This run uses the IHP SG13G2 PDK with a modified .lib file. The gates' delay, capacitance and power values were changed, so the results differ from those of the original IHP SG13G2. The other PDK files (.lef, .gds, wire RC) are unchanged.

--- src/rtl/rr_grant_arbiter_if.sv ---
// Request/grant bundle between the requesters and the round-robin arbiter.
// master: arbiter side (drives grant); slave: requester side (drives req/done).
interface rr_grant_arbiter_if;
  logic [15:0] req;
  logic        done;
  logic [3:0]  grant_idx;
  logic        grant_en;
  logic        timeout;

  modport master (
    input  req,
    input  done,
    output grant_idx,
    output grant_en,
    output timeout
  );

  modport slave (
    output req,
    output done,
    input  grant_idx,
    input  grant_en,
    input  timeout
  );
endinterface

--- src/rtl/rr_grant_arbiter.sv ---
// Sixteen-way round-robin arbiter feeding a 4-to-16 decoder (index + enable).
// Optional hold-limit revocation is built when RR_ARB_TIMEOUT_EN is defined.
module rr_grant_arbiter #(
  parameter int unsigned HOLD_MAX = 8
) (
  input  logic                  clk,
  input  logic                  rst_n,
  rr_grant_arbiter_if.master    bus
);

  typedef enum logic {
    IDLE  = 1'b0,
    GRANT = 1'b1
  } state_t;

  localparam logic [7:0] HoldMax8 = 8'(HOLD_MAX);

  state_t      r_state;
  state_t      w_state_nx;
  logic [3:0]  r_ptr;
  logic [3:0]  w_ptr_nx;
  logic [3:0]  r_grant_idx;
  logic [3:0]  w_grant_idx_nx;
  logic        r_timeout;
  logic        w_timeout_nx;
  logic [3:0]  w_sel;
  logic        w_end_normal;
  logic        w_end_limit;

`ifdef RR_ARB_TIMEOUT_EN
  logic [7:0]  r_hold_cnt;
  logic [7:0]  w_hold_cnt_nx;

  assign w_end_limit = (r_hold_cnt == HoldMax8);
`else
  // HOLD_MAX has no effect without the timeout path.
  logic        w_unused_hold;

  assign w_unused_hold = ^HoldMax8;
  assign w_end_limit   = 1'b0;
`endif

  assign w_end_normal = bus.done || !bus.req[r_grant_idx];

  // First set request at or above r_ptr, wrapping; descending scan so the
  // smallest rotated offset is the one left in w_sel.
  always_comb begin
    logic [3:0] v_pos;
    w_sel = '0;
    v_pos = '0;
    for (int unsigned i = 16; i > 0; i--) begin
      v_pos = r_ptr + 4'(i - 1);
      if (bus.req[v_pos]) begin
        w_sel = v_pos;
      end
    end
  end

  always_comb begin
    w_state_nx     = r_state;
    w_ptr_nx       = r_ptr;
    w_grant_idx_nx = r_grant_idx;
    w_timeout_nx   = 1'b0;
`ifdef RR_ARB_TIMEOUT_EN
    w_hold_cnt_nx  = r_hold_cnt;
`endif
    unique case (r_state)
      IDLE: begin
        if (bus.req != '0) begin
          w_grant_idx_nx = w_sel;
          w_state_nx     = GRANT;
`ifdef RR_ARB_TIMEOUT_EN
          w_hold_cnt_nx  = 8'd1;
`endif
        end
      end
      GRANT: begin
        if (w_end_normal || w_end_limit) begin
          w_state_nx   = IDLE;
          w_ptr_nx     = r_grant_idx + 4'd1;
          w_timeout_nx = w_end_limit && !w_end_normal;
        end
`ifdef RR_ARB_TIMEOUT_EN
        else if (r_hold_cnt < HoldMax8) begin
          w_hold_cnt_nx = r_hold_cnt + 8'd1;
        end
`endif
      end
      default: w_state_nx = IDLE;
    endcase
  end

  always_ff @(posedge clk or negedge rst_n) begin
    if (!rst_n) begin
      r_state     <= IDLE;
      r_ptr       <= '0;
      r_grant_idx <= '0;
      r_timeout   <= 1'b0;
`ifdef RR_ARB_TIMEOUT_EN
      r_hold_cnt  <= '0;
`endif
    end else begin
      r_state     <= w_state_nx;
      r_ptr       <= w_ptr_nx;
      r_grant_idx <= w_grant_idx_nx;
      r_timeout   <= w_timeout_nx;
`ifdef RR_ARB_TIMEOUT_EN
      r_hold_cnt  <= w_hold_cnt_nx;
`endif
    end
  end

  assign bus.grant_idx = r_grant_idx;
  assign bus.grant_en  = (r_state == GRANT);
  assign bus.timeout   = r_timeout;

endmodule
--- src/flat_wrapper.sv ---
// flat-port wrapper written by rule: the top's interface ports become plain ports
module rr_grant_arbiter_flat 
#(
  parameter int unsigned HOLD_MAX = 8
)
  (clk, rst_n, bus_req, bus_done, bus_grant_idx, bus_grant_en, bus_timeout);
  rr_grant_arbiter_if bus_i ();
  input  logic clk;
  input  logic rst_n;
  input wire logic [$bits(bus_i.req)-1:0] bus_req;
  input wire logic [$bits(bus_i.done)-1:0] bus_done;
  output wire logic [$bits(bus_i.grant_idx)-1:0] bus_grant_idx;
  output wire logic [$bits(bus_i.grant_en)-1:0] bus_grant_en;
  output wire logic [$bits(bus_i.timeout)-1:0] bus_timeout;
  assign bus_i.req = bus_req;
  assign bus_i.done = bus_done;
  assign bus_grant_idx = bus_i.grant_idx;
  assign bus_grant_en = bus_i.grant_en;
  assign bus_timeout = bus_i.timeout;
  rr_grant_arbiter #(.HOLD_MAX(HOLD_MAX)) u_core (.clk(clk), .rst_n(rst_n), .bus(bus_i));
endmodule
--- config.mk ---
export PLATFORM = ihp-sg13g2
export DESIGN_NAME = rr_grant_arbiter_flat
export DESIGN_NICKNAME = d
export VERILOG_FILES = /design/src/rtl/rr_grant_arbiter_if.sv /design/src/rtl/rr_grant_arbiter.sv /design/src/flat_wrapper.sv
export SDC_FILE = /design/constraint.sdc
export NUM_CORES = 1
export LEC_CHECK = 0
export BUFFER_PORTS_ARGS = -buffer_cell sg13g2_buf_2
export CAP_MARGIN = 20
export CORE_MARGIN = 20
export CORE_UTILIZATION = 50
export CTS_CLUSTER_SIZE = 4
export DETAILED_ROUTE_END_ITERATION = 7
export LIB_FILES = /design/modified/sg13g2_stdcell_typ_1p20V_25C.lib
export PLACE_DENSITY_LB_ADDON = 0.05
export SLEW_MARGIN = 10
export SYNTH_ARGS = -nofsm -noshare
export SYNTH_HDL_FRONTEND = slang
export SYNTH_SLANG_ARGS = --single-unit
export TNS_END_PERCENT = 20
--- constraint.sdc ---
create_clock -name clk -period 3.85 [get_ports clk]
set_input_delay 0 -clock clk [delete_from_list [all_inputs] [get_ports clk]]
set_output_delay 0 -clock clk [all_outputs]
set_load 0.05 [all_outputs]
--- ihp-sg13g2_excerpts/config.mk ---
# From ihp-sg13g2/config.mk (excerpt)
# The design's config.mk overrides what is set with ?=.
export DONT_USE_CELLS += \
sg13g2_lgcp_1 \
sg13g2_sighold \
sg13g2_slgcp_1 \
sg13g2_dfrbp_2
export MIN_ROUTING_LAYER    ?= Metal2
export MAX_ROUTING_LAYER    ?= Metal5
--- ihp-sg13g2_excerpts/tech.lef ---
# From ihp-sg13g2/lef/sg13g2_tech.lef (excerpt)
LAYER Metal2
  TYPE ROUTING ;
  DIRECTION VERTICAL ;
  PITCH 0.48 ;
  WIDTH 0.20 ;
END Metal2
LAYER Metal3
  TYPE ROUTING ;
  DIRECTION HORIZONTAL ;
  PITCH 0.42 ;
  WIDTH 0.20 ;
END Metal3
LAYER Metal4
  TYPE ROUTING ;
  DIRECTION VERTICAL ;
  PITCH 0.48 ;
  WIDTH 0.20 ;
END Metal4
LAYER Metal5
  TYPE ROUTING ;
  DIRECTION HORIZONTAL ;
  PITCH 0.42 ;
  WIDTH 0.20 ;
END Metal5
# From ihp-sg13g2/lef/sg13g2_stdcell.lef (excerpt)
SITE CoreSite
  CLASS CORE ;
  SIZE 0.48 BY 3.78 ;
END CoreSite
--- ihp-sg13g2_excerpts/setRC.tcl ---
# From ihp-sg13g2/setRC.tcl (excerpt)
# Resistance in kohm and capacitance in pF, per um of wire. Final timing uses extracted values instead.
set_layer_rc -layer Metal2 -resistance 2.53519E-03 -capacitance 1.69121E-04
set_layer_rc -layer Metal3 -resistance 1.54329E-03 -capacitance 1.82832E-04
set_layer_rc -layer Metal4 -resistance 6.31424E-04 -capacitance 1.66454E-04
set_layer_rc -layer Metal5 -resistance 6.84051E-04 -capacitance 8.57431E-05
set_wire_rc -signal -resistance 2.07259E-03 -capacitance 1.73072E-04
set_wire_rc -clock -resistance 2.48603E-03 -capacitance 1.44812E-04
--- ihp-sg13g2_excerpts/modified/cells.lib ---
/* modified .lib: these are not the original PDK's values */
/* Excerpt of the modified library that the flow read. Cells: for some kinds of gate, the type with
   the most instances after synthesis of run 1. Some cells of the worst setup path after layout of
   run 1 are included. Delay tables are given for some arcs of that path, cut to the rows and
   columns near its slews and loads. Further tables are examples, with their first few index points
   only. Other cells, attributes and tables are omitted. */
/* /design/modified/sg13g2_stdcell_typ_1p20V_25C.lib (modified) */
library (sg13g2_stdcell_typ_1p20V_25C) {
  delay_model : table_lookup;
  capacitive_load_unit (1,pf);
  leakage_power_unit : "1pW";
  time_unit : "1ns";
  voltage_unit : "1V";
  nom_voltage : 1.2;
  power_lut_template (POWER_7x7ds1) {
    variable_1 : input_transition_time;
    variable_2 : total_output_net_capacitance;
  }
  lu_table_template (TIMING_DELAY_7x7ds1) {
    variable_1 : input_net_transition;
    variable_2 : total_output_net_capacitance;
  }
  power_lut_template (passive_POWER_7x1ds1) {
    variable_1 : input_transition_time;
  }
  cell (sg13g2_a21oi_1) {
    area : 9.072;
    cell_leakage_power : 188.887;
    pin (Y) {
      direction : "output";
      function : "!((A1*A2)+B1)";
      max_capacitance : 0.3;
      timing () {
        related_pin : "A1";
        timing_sense : negative_unate;
        timing_type : combinational;
        cell_fall (TIMING_DELAY_7x7ds1) {
          index_1 ("0.0186, 0.0966, 0.174");
          index_2 ("0.001, 0.0234");
          values ( \
            "0.0517282, 0.175903", \
            "0.0899087, 0.230936", \
            "0.113795, 0.279339" \
          );
        }
      }
    }
    pin (A1) {
      direction : "input";
      capacitance : 0.0039181;
    }
    pin (A2) {
      direction : "input";
      capacitance : 0.00396434;
    }
    pin (B1) {
      direction : "input";
      capacitance : 0.00374178;
    }
  }
  cell (sg13g2_and2_1) {
    area : 9.072;
    cell_leakage_power : 108.712;
    pin (X) {
      direction : "output";
      function : "(A*B)";
      max_capacitance : 0.3;
    }
    pin (A) {
      direction : "input";
      capacitance : 0.00353416;
    }
    pin (B) {
      direction : "input";
      capacitance : 0.00352521;
    }
  }
  cell (sg13g2_and3_1) {
    area : 12.7008;
    pin (X) {
      direction : "output";
      function : "(A*B*C)";
      max_capacitance : 0.3;
      timing () {
        related_pin : "A";
        timing_sense : positive_unate;
        timing_type : combinational;
        cell_fall (TIMING_DELAY_7x7ds1) {
          index_1 ("0.174, 0.3294, 0.6408");
          index_2 ("0.001, 0.0234");
          values ( \
            "0.181818, 0.275074", \
            "0.229529, 0.329645", \
            "0.292927, 0.406151" \
          );
        }
      }
    }
    pin (A) {
      direction : "input";
      capacitance : 0.00352465;
    }
    pin (B) {
      direction : "input";
      capacitance : 0.00349503;
    }
    pin (C) {
      direction : "input";
      capacitance : 0.00350625;
    }
  }
  cell (sg13g2_buf_1) {
    area : 7.2576;
    cell_leakage_power : 188.642;
    pin (X) {
      direction : "output";
      function : "A";
      max_capacitance : 0.3;
    }
    pin (A) {
      direction : "input";
      capacitance : 0.00312348;
    }
  }
  cell (sg13g2_buf_4) {
    area : 14.5152;
    pin (X) {
      direction : "output";
      function : "A";
      max_capacitance : 1.2;
      timing () {
        related_pin : "A";
        timing_sense : positive_unate;
        timing_type : combinational;
        cell_rise (TIMING_DELAY_7x7ds1) {
          index_1 ("0.174, 0.3294");
          index_2 ("0.001, 0.0936");
          values ( \
            "0.180428, 0.281094", \
            "0.23624, 0.343722" \
          );
        }
      }
    }
    pin (A) {
      direction : "input";
      capacitance : 0.00510897;
    }
  }
  cell (sg13g2_dfrbpq_1) {
    area : 48.9888;
    cell_leakage_power : 474.78;
    pin (Q) {
      direction : "output";
      function : "IQ";
      max_capacitance : 0.3;
      timing () {
        related_pin : "CLK";
        timing_sense : non_unate;
        timing_type : rising_edge;
        cell_rise (TIMING_DELAY_7x7ds1) {
          index_1 ("0.0186, 0.0966");
          index_2 ("0.0234, 0.039");
          values ( \
            "0.312394, 0.37347", \
            "0.36618, 0.427419" \
          );
        }
      }
    }
    pin (CLK) {
      direction : "input";
      capacitance : 0.00312974;
      internal_power () {
        rise_power (passive_POWER_7x1ds1) {
          index_1 ("0.0186, 0.0966, 0.174");
          values ( \
            "0.0131457, 0.012686, 0.0127174" \
          );
        }
      }
    }
    pin (D) {
      direction : "input";
      capacitance : 0.00160417;
    }
    pin (RESET_B) {
      direction : "input";
      capacitance : 0.00574793;
    }
    ff (IQ,IQN) {
      clear : "RESET_B'";
      clocked_on : "CLK";
      next_state : "D";
    }
  }
  cell (sg13g2_inv_1) {
    area : 5.4432;
    cell_leakage_power : 55.4428;
    pin (Y) {
      direction : "output";
      function : "!(A)";
      max_capacitance : 0.3;
      timing () {
        related_pin : "A";
        timing_sense : negative_unate;
        timing_type : combinational;
        cell_rise (TIMING_DELAY_7x7ds1) {
          index_1 ("0.0186, 0.0966, 0.174");
          index_2 ("0.001, 0.0234, 0.039");
          values ( \
            "0.0238551, 0.0984804, 0.148639", \
            "0.0462067, 0.14776, 0.199917", \
            "0.0573728, 0.186795, 0.245035" \
          );
        }
      }
    }
    pin (A) {
      direction : "input";
      capacitance : 0.00378503;
    }
  }
  cell (sg13g2_mux4_1) {
    area : 38.1024;
    cell_leakage_power : 413.828;
    pin (X) {
      direction : "output";
      function : "(A0*(!S0*!S1))+(A1*(S0*!S1))+(A2*(!S0*S1))+(A3*(S0*S1))";
      max_capacitance : 0.3;
      timing () {
        related_pin : "A0";
        timing_sense : positive_unate;
        timing_type : combinational;
        cell_rise (TIMING_DELAY_7x7ds1) {
          index_1 ("0.0186, 0.0966, 0.174");
          index_2 ("0.001, 0.0234, 0.039");
          values ( \
            "0.221364, 0.349652, 0.422049", \
            "0.274418, 0.402923, 0.475348", \
            "0.318785, 0.448816, 0.521275" \
          );
        }
      }
      internal_power () {
        related_pin : "S1";
        rise_power (POWER_7x7ds1) {
          index_1 ("0.0186, 0.0966, 0.174");
          index_2 ("0.001, 0.0234, 0.039");
          values ( \
            "0.0108572, 0.0112941, 0.0113608", \
            "0.0112856, 0.0118147, 0.0118495", \
            "0.0116827, 0.0120828, 0.012188" \
          );
        }
      }
    }
    pin (A0) {
      direction : "input";
      capacitance : 0.00331106;
    }
    pin (A1) {
      direction : "input";
      capacitance : 0.00328409;
    }
    pin (A2) {
      direction : "input";
      capacitance : 0.00330945;
    }
    pin (A3) {
      direction : "input";
      capacitance : 0.00338294;
    }
    pin (S0) {
      direction : "input";
      capacitance : 0.00981605;
    }
    pin (S1) {
      direction : "input";
      capacitance : 0.00597148;
    }
  }
  cell (sg13g2_nand2_1) {
    area : 7.2576;
    cell_leakage_power : 74.746;
    pin (Y) {
      direction : "output";
      function : "!(A*B)";
      max_capacitance : 0.3;
    }
    pin (A) {
      direction : "input";
      capacitance : 0.00383829;
    }
    pin (B) {
      direction : "input";
      capacitance : 0.0039609;
    }
  }
  cell (sg13g2_nand3_1) {
    area : 9.072;
    pin (Y) {
      direction : "output";
      function : "!(A*B*C)";
      max_capacitance : 0.3;
      timing () {
        related_pin : "C";
        timing_sense : negative_unate;
        timing_type : combinational;
        cell_rise (TIMING_DELAY_7x7ds1) {
          index_1 ("0.0186, 0.0966, 0.174");
          index_2 ("0.001, 0.0234, 0.039");
          values ( \
            "0.0499047, 0.152472, 0.221711", \
            "0.0981882, 0.221951, 0.292632", \
            "0.126055, 0.278565, 0.35617" \
          );
        }
      }
    }
    pin (A) {
      direction : "input";
      capacitance : 0.00383009;
    }
    pin (B) {
      direction : "input";
      capacitance : 0.00400262;
    }
    pin (C) {
      direction : "input";
      capacitance : 0.0039623;
    }
  }
  cell (sg13g2_nor2_1) {
    area : 7.2576;
    cell_leakage_power : 116.093;
    pin (Y) {
      direction : "output";
      function : "!(A+B)";
      max_capacitance : 0.3;
      timing () {
        related_pin : "A";
        timing_sense : negative_unate;
        timing_type : combinational;
        cell_rise (TIMING_DELAY_7x7ds1) {
          index_1 ("0.0186, 0.0966");
          index_2 ("0.001, 0.0234");
          values ( \
            "0.0813789, 0.335459", \
            "0.127285, 0.395838" \
          );
        }
      }
    }
    pin (A) {
      direction : "input";
      capacitance : 0.00328393;
    }
    pin (B) {
      direction : "input";
      capacitance : 0.00315258;
    }
  }
  cell (sg13g2_o21ai_1) {
    area : 9.072;
    cell_leakage_power : 158.3;
    pin (Y) {
      direction : "output";
      function : "!((A1+A2)*B1)";
      max_capacitance : 0.3;
      timing () {
        related_pin : "A2";
        timing_sense : negative_unate;
        timing_type : combinational;
        cell_rise (TIMING_DELAY_7x7ds1) {
          index_1 ("0.0966, 0.174");
          index_2 ("0.001, 0.0234");
          values ( \
            "0.0905343, 0.259552", \
            "0.111798, 0.295399" \
          );
        }
      }
      internal_power () {
        related_pin : "B1";
        rise_power (POWER_7x7ds1) {
          index_1 ("0.0186, 0.0966");
          index_2 ("0.001, 0.0234");
          values ( \
            "0.00264099, 0.00344187", \
            "0.00240182, 0.0030738" \
          );
        }
      }
    }
    pin (A1) {
      direction : "input";
      capacitance : 0.00377614;
    }
    pin (A2) {
      direction : "input";
      capacitance : 0.00374147;
    }
    pin (B1) {
      direction : "input";
      capacitance : 0.00359479;
    }
  }
  cell (sg13g2_or2_1) {
    area : 9.072;
    cell_leakage_power : 116.044;
    pin (X) {
      direction : "output";
      function : "(A+B)";
      max_capacitance : 0.3;
      timing () {
        related_pin : "A";
        timing_sense : positive_unate;
        timing_type : combinational;
        cell_rise (TIMING_DELAY_7x7ds1) {
          index_1 ("0.0186, 0.0966, 0.174");
          index_2 ("0.001, 0.0234, 0.039");
          values ( \
            "0.074404, 0.16149, 0.218822", \
            "0.12346, 0.211237, 0.268638", \
            "0.155096, 0.24402, 0.301368" \
          );
        }
      }
    }
    pin (A) {
      direction : "input";
      capacitance : 0.00278969;
    }
    pin (B) {
      direction : "input";
      capacitance : 0.00259575;
    }
  }
  cell (sg13g2_tielo) {
    area : 7.2576;
    cell_leakage_power : 95.4492;
    pin (L_LO) {
      direction : "output";
      function : "0";
    }
  }
  cell (sg13g2_xnor2_1) {
    area : 14.5152;
    cell_leakage_power : 173.343;
    pin (Y) {
      direction : "output";
      function : "!(A^B)";
      max_capacitance : 0.3;
      timing () {
        related_pin : "A";
        timing_sense : non_unate;
        timing_type : combinational;
        cell_fall (TIMING_DELAY_7x7ds1) {
          index_1 ("0.0966, 0.174");
          index_2 ("0.0234, 0.039");
          values ( \
            "0.263578, 0.358855", \
            "0.310114, 0.409127" \
          );
        }
      }
    }
    pin (A) {
      direction : "input";
      capacitance : 0.0053407;
    }
    pin (B) {
      direction : "input";
      capacitance : 0.00483389;
    }
  }
}
The following results are with the modified .lib, not the original.
# ---- Use of the excerpt's cells after synthesis of run 1
# cell count total_area_um2
set synth_cells_by_type {}
lappend synth_cells_by_type {mux4_1 37 1409.8}
lappend synth_cells_by_type {o21ai_1 33 299.4}
lappend synth_cells_by_type {a21oi_1 27 244.9}
lappend synth_cells_by_type {nand2_1 25 181.4}
lappend synth_cells_by_type {buf_1 20 145.2}
lappend synth_cells_by_type {nor2_1 17 123.4}
lappend synth_cells_by_type {inv_1 17 92.5}
lappend synth_cells_by_type {and2_1 13 117.9}
lappend synth_cells_by_type {xnor2_1 11 159.7}
lappend synth_cells_by_type {nand3_1 10 90.7}
lappend synth_cells_by_type {dfrbpq_1 9 440.9}
lappend synth_cells_by_type {and3_1 5 63.5}
lappend synth_cells_by_type {buf_4 4 58.1}
lappend synth_cells_by_type {or2_1 3 27.2}
lappend synth_cells_by_type {tielo 1 7.3}
lappend synth_cells_by_type {{types not in the excerpt (19)} 136 1930.1}
lappend synth_cells_by_type {{all cells} 368 5392.0}

# ---- Worst setup path after layout of run 1, arc by arc
# Loads are pin plus wire capacitance. Wire resistance can move a delay away from a plain table lookup.
dict set report layout_launch {
  kind {flip-flop to flip-flop}
  launch_clock_arrival_ns 0.2205
}
# cell arc edge_in_out input_wire_delay_ns input_slew_ns load_pF arc_delay_ns out_arrival_ns
set layout_arcs {}
lappend layout_arcs {dfrbpq_1 CLK->Q rise->rise 0.0000 0.0505 0.0362 0.3843 0.6048}
lappend layout_arcs {buf_4 A->X rise->rise 0.0008 0.2144 0.0520 0.2510 0.8566}
lappend layout_arcs {buf_1 A->X rise->rise 0.0008 0.0916 0.0311 0.2134 1.0709}
lappend layout_arcs {xnor2_1 A->Y rise->fall 0.0009 0.1683 0.0341 0.3741 1.4458}
lappend layout_arcs {and3_1 A->X fall->fall 0.0005 0.3174 0.0115 0.2726 1.7189}
lappend layout_arcs {a22oi_1 A2->Y fall->rise 0.0001 0.0819 0.0345 0.3709 2.0900}
lappend layout_arcs {nand4_1 C->Y rise->fall 0.0004 0.4120 0.0156 0.4830 2.5734}
lappend layout_arcs {a221oi_1 B2->Y fall->rise 0.0003 0.3700 0.0060 0.3237 2.8974}
lappend layout_arcs {o21ai_1 A2->Y rise->fall 0.0001 0.2292 0.0113 0.1462 3.0437}
lappend layout_arcs {nand3_1 C->Y fall->rise 0.0002 0.1015 0.0045 0.1194 3.1633}
lappend layout_arcs {a21oi_1 A1->Y rise->fall 0.0000 0.1389 0.0148 0.1980 3.3614}
lappend layout_arcs {o21ai_1 A2->Y fall->rise 0.0004 0.1546 0.0047 0.1363 3.4981}
dict set report layout_path_end {
  arrival_ns 3.4981
  required_ns 3.8798
  path_slack_ns 0.3817
}

The following results are with the modified .lib, not the original.
==> metrics.yaml, run 1 <==
global_route:
  antenna_found_initial: 0
  grt_usage_pct: 8.57
  grt_pass1_vias: 3111
  grt_overflow_total: 0
  grt_max_degree: 9
  grt_pass1_wl_mm: 20.5
clocking:
  cts_buffers: 3
  cts_tree: "built"
  clk_latency_ps: 220
  cts-resized-gates: 0
  clockBufferDepth: 2
  cts_hold_buf: 0
  cts_num_sinks: 9
  cts-root-buf: "buf_4"
  clk_pin_slew_worst_paths_ps: 50
  htreeDepth: 1
  post-cts-setup-buffer-count: 0
drt:
  ant_nets: 0
  drt-wirelength-per-cell_um: 32.1
  drt_iter0_drc: 198
  first_pass_iters: 4
  via_per_inst: 7.62
  finalWirelength_mm: 13.0
  drc: 0
  vias: 3077
timing:
  worstMarginPinSlew_ps: 679
  setup_viol_count_final: 0
  fin_crit_sh_pct: 90.1
  layout_setup_ws_ps: 382
  slew_violations: 0
  slew_headroom_pct: 72.9
  drv_fanout: 0
  finalSetupTns_ps: 0
  finClkSkew_ps: 3.09
  rsz0062_at_grt: "false"
  hold_viol: 0
  fmax_ghz: 0.288
  period_needed_ps: 3470
floorplanning:
  initial_core_util_pct: 52.9
  die_width_um: 144
  fp.coreArea_um2: 10200
  tap_cells: 0
  std_cell_rows: 26
  ioPinCount: 25
  chipHeight_um: 144
  die_area_um2: 20700
critical_path:
  path_common_cell: "o21ai_1"
  cp_max_fo: 7
  cp-end-kind: "flop"
  critPathLaunchType: "flop"
  crit_chain: "buf_4, buf_1, xnor2_1, and3_1, a22oi_1, nand4_1, a221oi_1, o21ai_1, nand3_1, a21oi_1, o21ai_1"
  cp.arrival_ps: 3500
  cpPeakStageDelay_ps: 480
  critPathSlowestCell: "nand4_1"
  worstPathRequired_ps: 3880
  critical_path_class: "reg -> reg"
final_layout:
  final_util_pct: 54.2
  antenna_cells: 0
  fin_nets: 424
  area_delta_synth_final_pct: 2.36
  drive_gt1_share_pct: 9.41
status:
  status: "complete, no violations"
synthesis:
  syn-num-nets: 387
  syn_area_um2: 5390
  synth_cell_types: 34
  avgSynthCellArea_um2: 14.7
  ys_warn_count: 1
  yosysSeqAreaShare_pct: 8.18
  netlist_instances: 368
  ys_seq_elements: 9
place:
  pre_cts_slack_ps: 493
  dp_hpwl_mm: 10.5
  gp_congestion: 0.559
  port_buffers: 23
hold_path:
  hold_path.class: "in -> async"
job:
  cap_viol_max_count: 0
## flip-flops by register name (all words and copies together) (netlist names)
register and count:
u_core.bus.grant_idx 4, u_core.r_ptr 4, u_core.bus.grant_en 1
## final cells by class
class                           instances  area, µm²
Timing Repair Buffer                   69        572
Clock buffer                            4       50.8
Inverter                               20        114
Fill cell                             598       4670
Tie cell                                1       7.26
Sequential cell                         9        441
Multi-Input combinational cell        301       4330
## cells in the mapped netlist
library cell   n  share of area (%)
mux4_1        37                 26
mux2_1        36                 12
o21ai_1       33                5.6
a21oi_1       27                4.5
nand2_1       25                3.4
buf_1         20                2.7
inv_1         17                1.7
nor2_1        17                2.3
and2_1        13                2.2
a21o_1        11                2.6
a221oi_1      11                3.0
nor3_1        11                1.9
xnor2_1       11                3.0
a22oi_1       10                2.0
nand3_1       10                1.7
dfrbpq_1       9                8.2
nand4_1        9                1.8
nand2b_1       8                1.3
buf_2          7                1.2
nor2b_1        6                1.0
and3_1         5                1.2
nand3b_1       5                1.2
buf_16         4                3.4
buf_4          4                1.1
nor4_1         4               0.81
xor2_1         4                1.1
inv_2          3               0.40
or2_1          3               0.50
buf_8          2               0.87
nor2_2         2               0.40
nand2b_2       1               0.27
nor3_2         1               0.30
or3_1          1               0.24
tielo          1               0.13
## final timing paths
kind | from | to | slack, ps | cells past startpoint
hold / removal | rst_n | u_core.r_ptr[2]$_DFFE_PN0P_ | 50 | 1
max in group asynchronous | rst_n | u_core.r_ptr[0]$_DFFE_PN0P_ | 3450 | 2
min in group clk | bus_done | u_core.bus.grant_en$_DFF_PN0_ | 160 | 4
setup / recovery | u_core.r_ptr[1]$_DFFE_PN0P_ | u_core.bus.grant_idx[2]$_DFFE_PN0P_ | 380 | 11
setup reg to reg | u_core.r_ptr[1]$_DFFE_PN0P_ | u_core.bus.grant_idx[2]$_DFFE_PN0P_ | 380 | 11
hold reg to reg | u_core.bus.grant_en$_DFF_PN0_ | u_core.bus.grant_en$_DFF_PN0_ | 540 | 2
## worst max-delay path: cells and delay by family (launching register included)
kind / cells / cell delay (ps)
AOI/OAI and AO/OA: 5 / 1180
and+or+nand+nor: 3 / 870
DFF: 1 / 380
xor gates and xnor gates: 1 / 370
buffers and inverters: 2 / 460
## metrics by stage
step,hold WS (ps),cells,area [µm²]
finish,55.0,404,5520
global route,54.3,404,5520
CTS,55.0,404,5520
detailed placement,290,400,5470
global placement,284,400,5470
floorplan,137,368,5390
## layer usage
| layer | GRT usage (%) | wire length [µm] | up-vias |
|---|---|---|---|
| Metal5 | 0 | 11 | - |
| Metal4 | 0.0228 | 479 | 3 |
| Metal3 | 14.0 | 6070 | 84 |
| Metal2 | 21.0 | 6420 | 1490 |
| Metal1 | - | - | 1500 |
## cell families (layout without fill, tap and decap cells)
family          Yosys count  after routing  share of synthesized area (%)
simple gates            121            121                           20.4
compound gates           92             92                           17.7
mux                      73             73                           38.3
buf+inv                  57             93                           11.3
xor+xnor                 15             15                           4.04
flops                     9              9                           8.18
other cells               1              1                          0.135
## placed cells by master (no fill, tap or decap), types with 3 or more instances in the layout
cell,count
buf_1,42
mux4_1,37
mux2_1,36
o21ai_1,33
a21oi_1,27
buf_2,26
nand2_1,25
inv_1,17
nor2_1,17
and2_1,13
xnor2_1,11
a21o_1,11
a221oi_1,11
nor3_1,11
nand3_1,10
a22oi_1,10
nand4_1,9
dfrbpq_1,9
nand2b_1,8
nor2b_1,6
and3_1,5
nand3b_1,5
nor4_1,4
xor2_1,4
buf_4,4
inv_2,3
or2_1,3
Power of run 1 is left out: the tool's default activity adds up to more than one toggle a clock period on the data nets, which glitch-free logic cannot reach.
==> run 2, diff against run 1 <==
==> constraint.sdc (replaced) <==
create_clock -name clk -period 4.3 [get_ports clk]
set_input_delay 0 -clock clk [delete_from_list [all_inputs] [get_ports clk]]
set_output_delay 0 -clock clk [all_outputs]
set_load 0.05 [all_outputs]
The following results are with the modified .lib, not the original.
==> metrics.yaml, run 2 (synthesis results as in run 1) <==
status:
  status: "complete, no violations"
clocking:
  cts-root-buf: "buf_4"
  cts_hold_buf: 0
  post-cts-setup-buffer-count: 0
  cts-resized-gates: 0
  clk_latency_ps: 230
  cts_num_sinks: 9
  clockBufferDepth: 2
  cts_buffers: 3
  clk_pin_slew_worst_paths_ps: 60
  htreeDepth: 1
  cts_tree: "built"
drt:
  ant_nets: 0
  first_pass_iters: 4
  drt-wirelength-per-cell_um: 32.6
  vias: 3009
  drt_iter0_drc: 181
  drc: 0
  via_per_inst: 7.60
  finalWirelength_mm: 12.9
timing:
  hold_viol: 0
  slew_violations: 0
  setup_viol_count_final: 0
  period_needed_ps: 3710
  finalSetupTns_ps: 0
  slew_headroom_pct: 72.0
  worstMarginPinSlew_ps: 702
  drv_fanout: 0
  finClkSkew_ps: 5.61
  rsz0062_at_grt: "false"
  fmax_ghz: 0.269
  fin_crit_sh_pct: 86.4
critical_path:
  r2r_start: "u_core.r_ptr[0]$_DFFE_PN0P_"
  r2r_end: "u_core.bus.grant_idx[1]$_DFFE_PN0P_"
  reg2reg_depth: 10
  critPathSlowestCell: "xnor2_1"
  critPathLaunch: "u_core.r_ptr[0]$_DFFE_PN0P_"
  reg2reg_setup_slack_ps: 590
  path_delay_family: "simple AND/OR/NAND/NOR gates"
  cp.arrival_ps: 3750
  critical_path_class: "reg -> reg"
  path_common_cell: "mux2_1"
  endpoint: "u_core.bus.grant_idx[1]$_DFFE_PN0P_"
  critical_path_buf_inv_count: 1
  cp-end-kind: "flop"
  cpPeakStageDelay_ps: 670
  worstPathRequired_ps: 4340
  crit_chain: "buf_1, nor2_2, xnor2_1, mux2_1, mux2_1, or2_1, nor3_1, and3_1, a22oi_1, o21ai_1"
  cp_max_fo: 8
  critPathLaunchType: "flop"
  crit_cells: 10
global_route:
  grt_pass1_vias: 3063
  grt_max_degree: 9
  grt_pass1_wl_mm: 20.2
  grt_overflow_total: 0
  antenna_found_initial: 0
  grt_usage_pct: 8.53
final_layout:
  fin_nets: 416
  area_delta_synth_final_pct: 0.807
  final_cell_mix: "mux4_1, buf_1, mux2_1"
  drive_gt1_share_pct: 8.84
  final_util_pct: 53.3
  antenna_cells: 0
  finalInstanceArea_um2: 5440
place:
  gp_congestion: 0.561
  port_buffers: 23
  dpl_cell_area_um2: 5390
  dp_hpwl_mm: 10.4
floorplanning:
  chipHeight_um: 144
  initial_core_util_pct: 52.9
  std_cell_rows: 26
  fp.coreArea_um2: 10200
  ioPinCount: 25
  tap_cells: 0
  die_width_um: 144
  die_area_um2: 20700
hold_path:
  hold_path.class: "in -> async"
job:
  cap_viol_max_count: 0
[run 2: how the worst min path moves through the flow]
stage	startpoint	endpoint
after floorplan	rst_n	u_core.bus.grant_en$_DFF_PN0_
after global placement	rst_n	u_core.r_ptr[2]$_DFFE_PN0P_
after detailed placement	rst_n	u_core.r_ptr[2]$_DFFE_PN0P_
after CTS	rst_n	u_core.r_ptr[2]$_DFFE_PN0P_
after global routing	rst_n	u_core.r_ptr[2]$_DFFE_PN0P_
final	rst_n	u_core.r_ptr[2]$_DFFE_PN0P_
[run 2: per-layer routing]
layer	share of wire, %	routed length, µm	vias to the layer above	track usage (%)
Metal3	47	6070	93	14.2
Metal2	47	6120	1435	20.5
Metal4	5.6	718	0	0.228
Metal1	-	-	1481	-
Metal5	0	0	-	0
[run 2: final cells by class]
type                            instances  area [µm²]
Tie cell                                1        7.26
Clock buffer                            4        50.8
Fill cell                             622        4750
Sequential cell                         9         441
Timing Repair Buffer                   61         488
Multi-Input combinational cell        301        4330
Inverter                               20         114
[run 2: worst reg2reg max path: stages, from the launching register on]
cell      delay (ps)
dfrbpq_1         410
buf_1            250
nor2_2           290
xnor2_1          670
mux2_1           550
mux2_1           380
or2_1            240
nor3_1           250
and3_1           310
a22oi_1          110
o21ai_1           60
[run 2: stage by stage]
step	std cells	hold slack, ps	worst slack, ps
CTS	396	65.9	612
global placement	392	301	650
floorplan	368	137	1600
detailed placement	392	300	658
global route	396	65.3	346
finish	396	69.4	585
Power of run 2 is left out for the same reason.
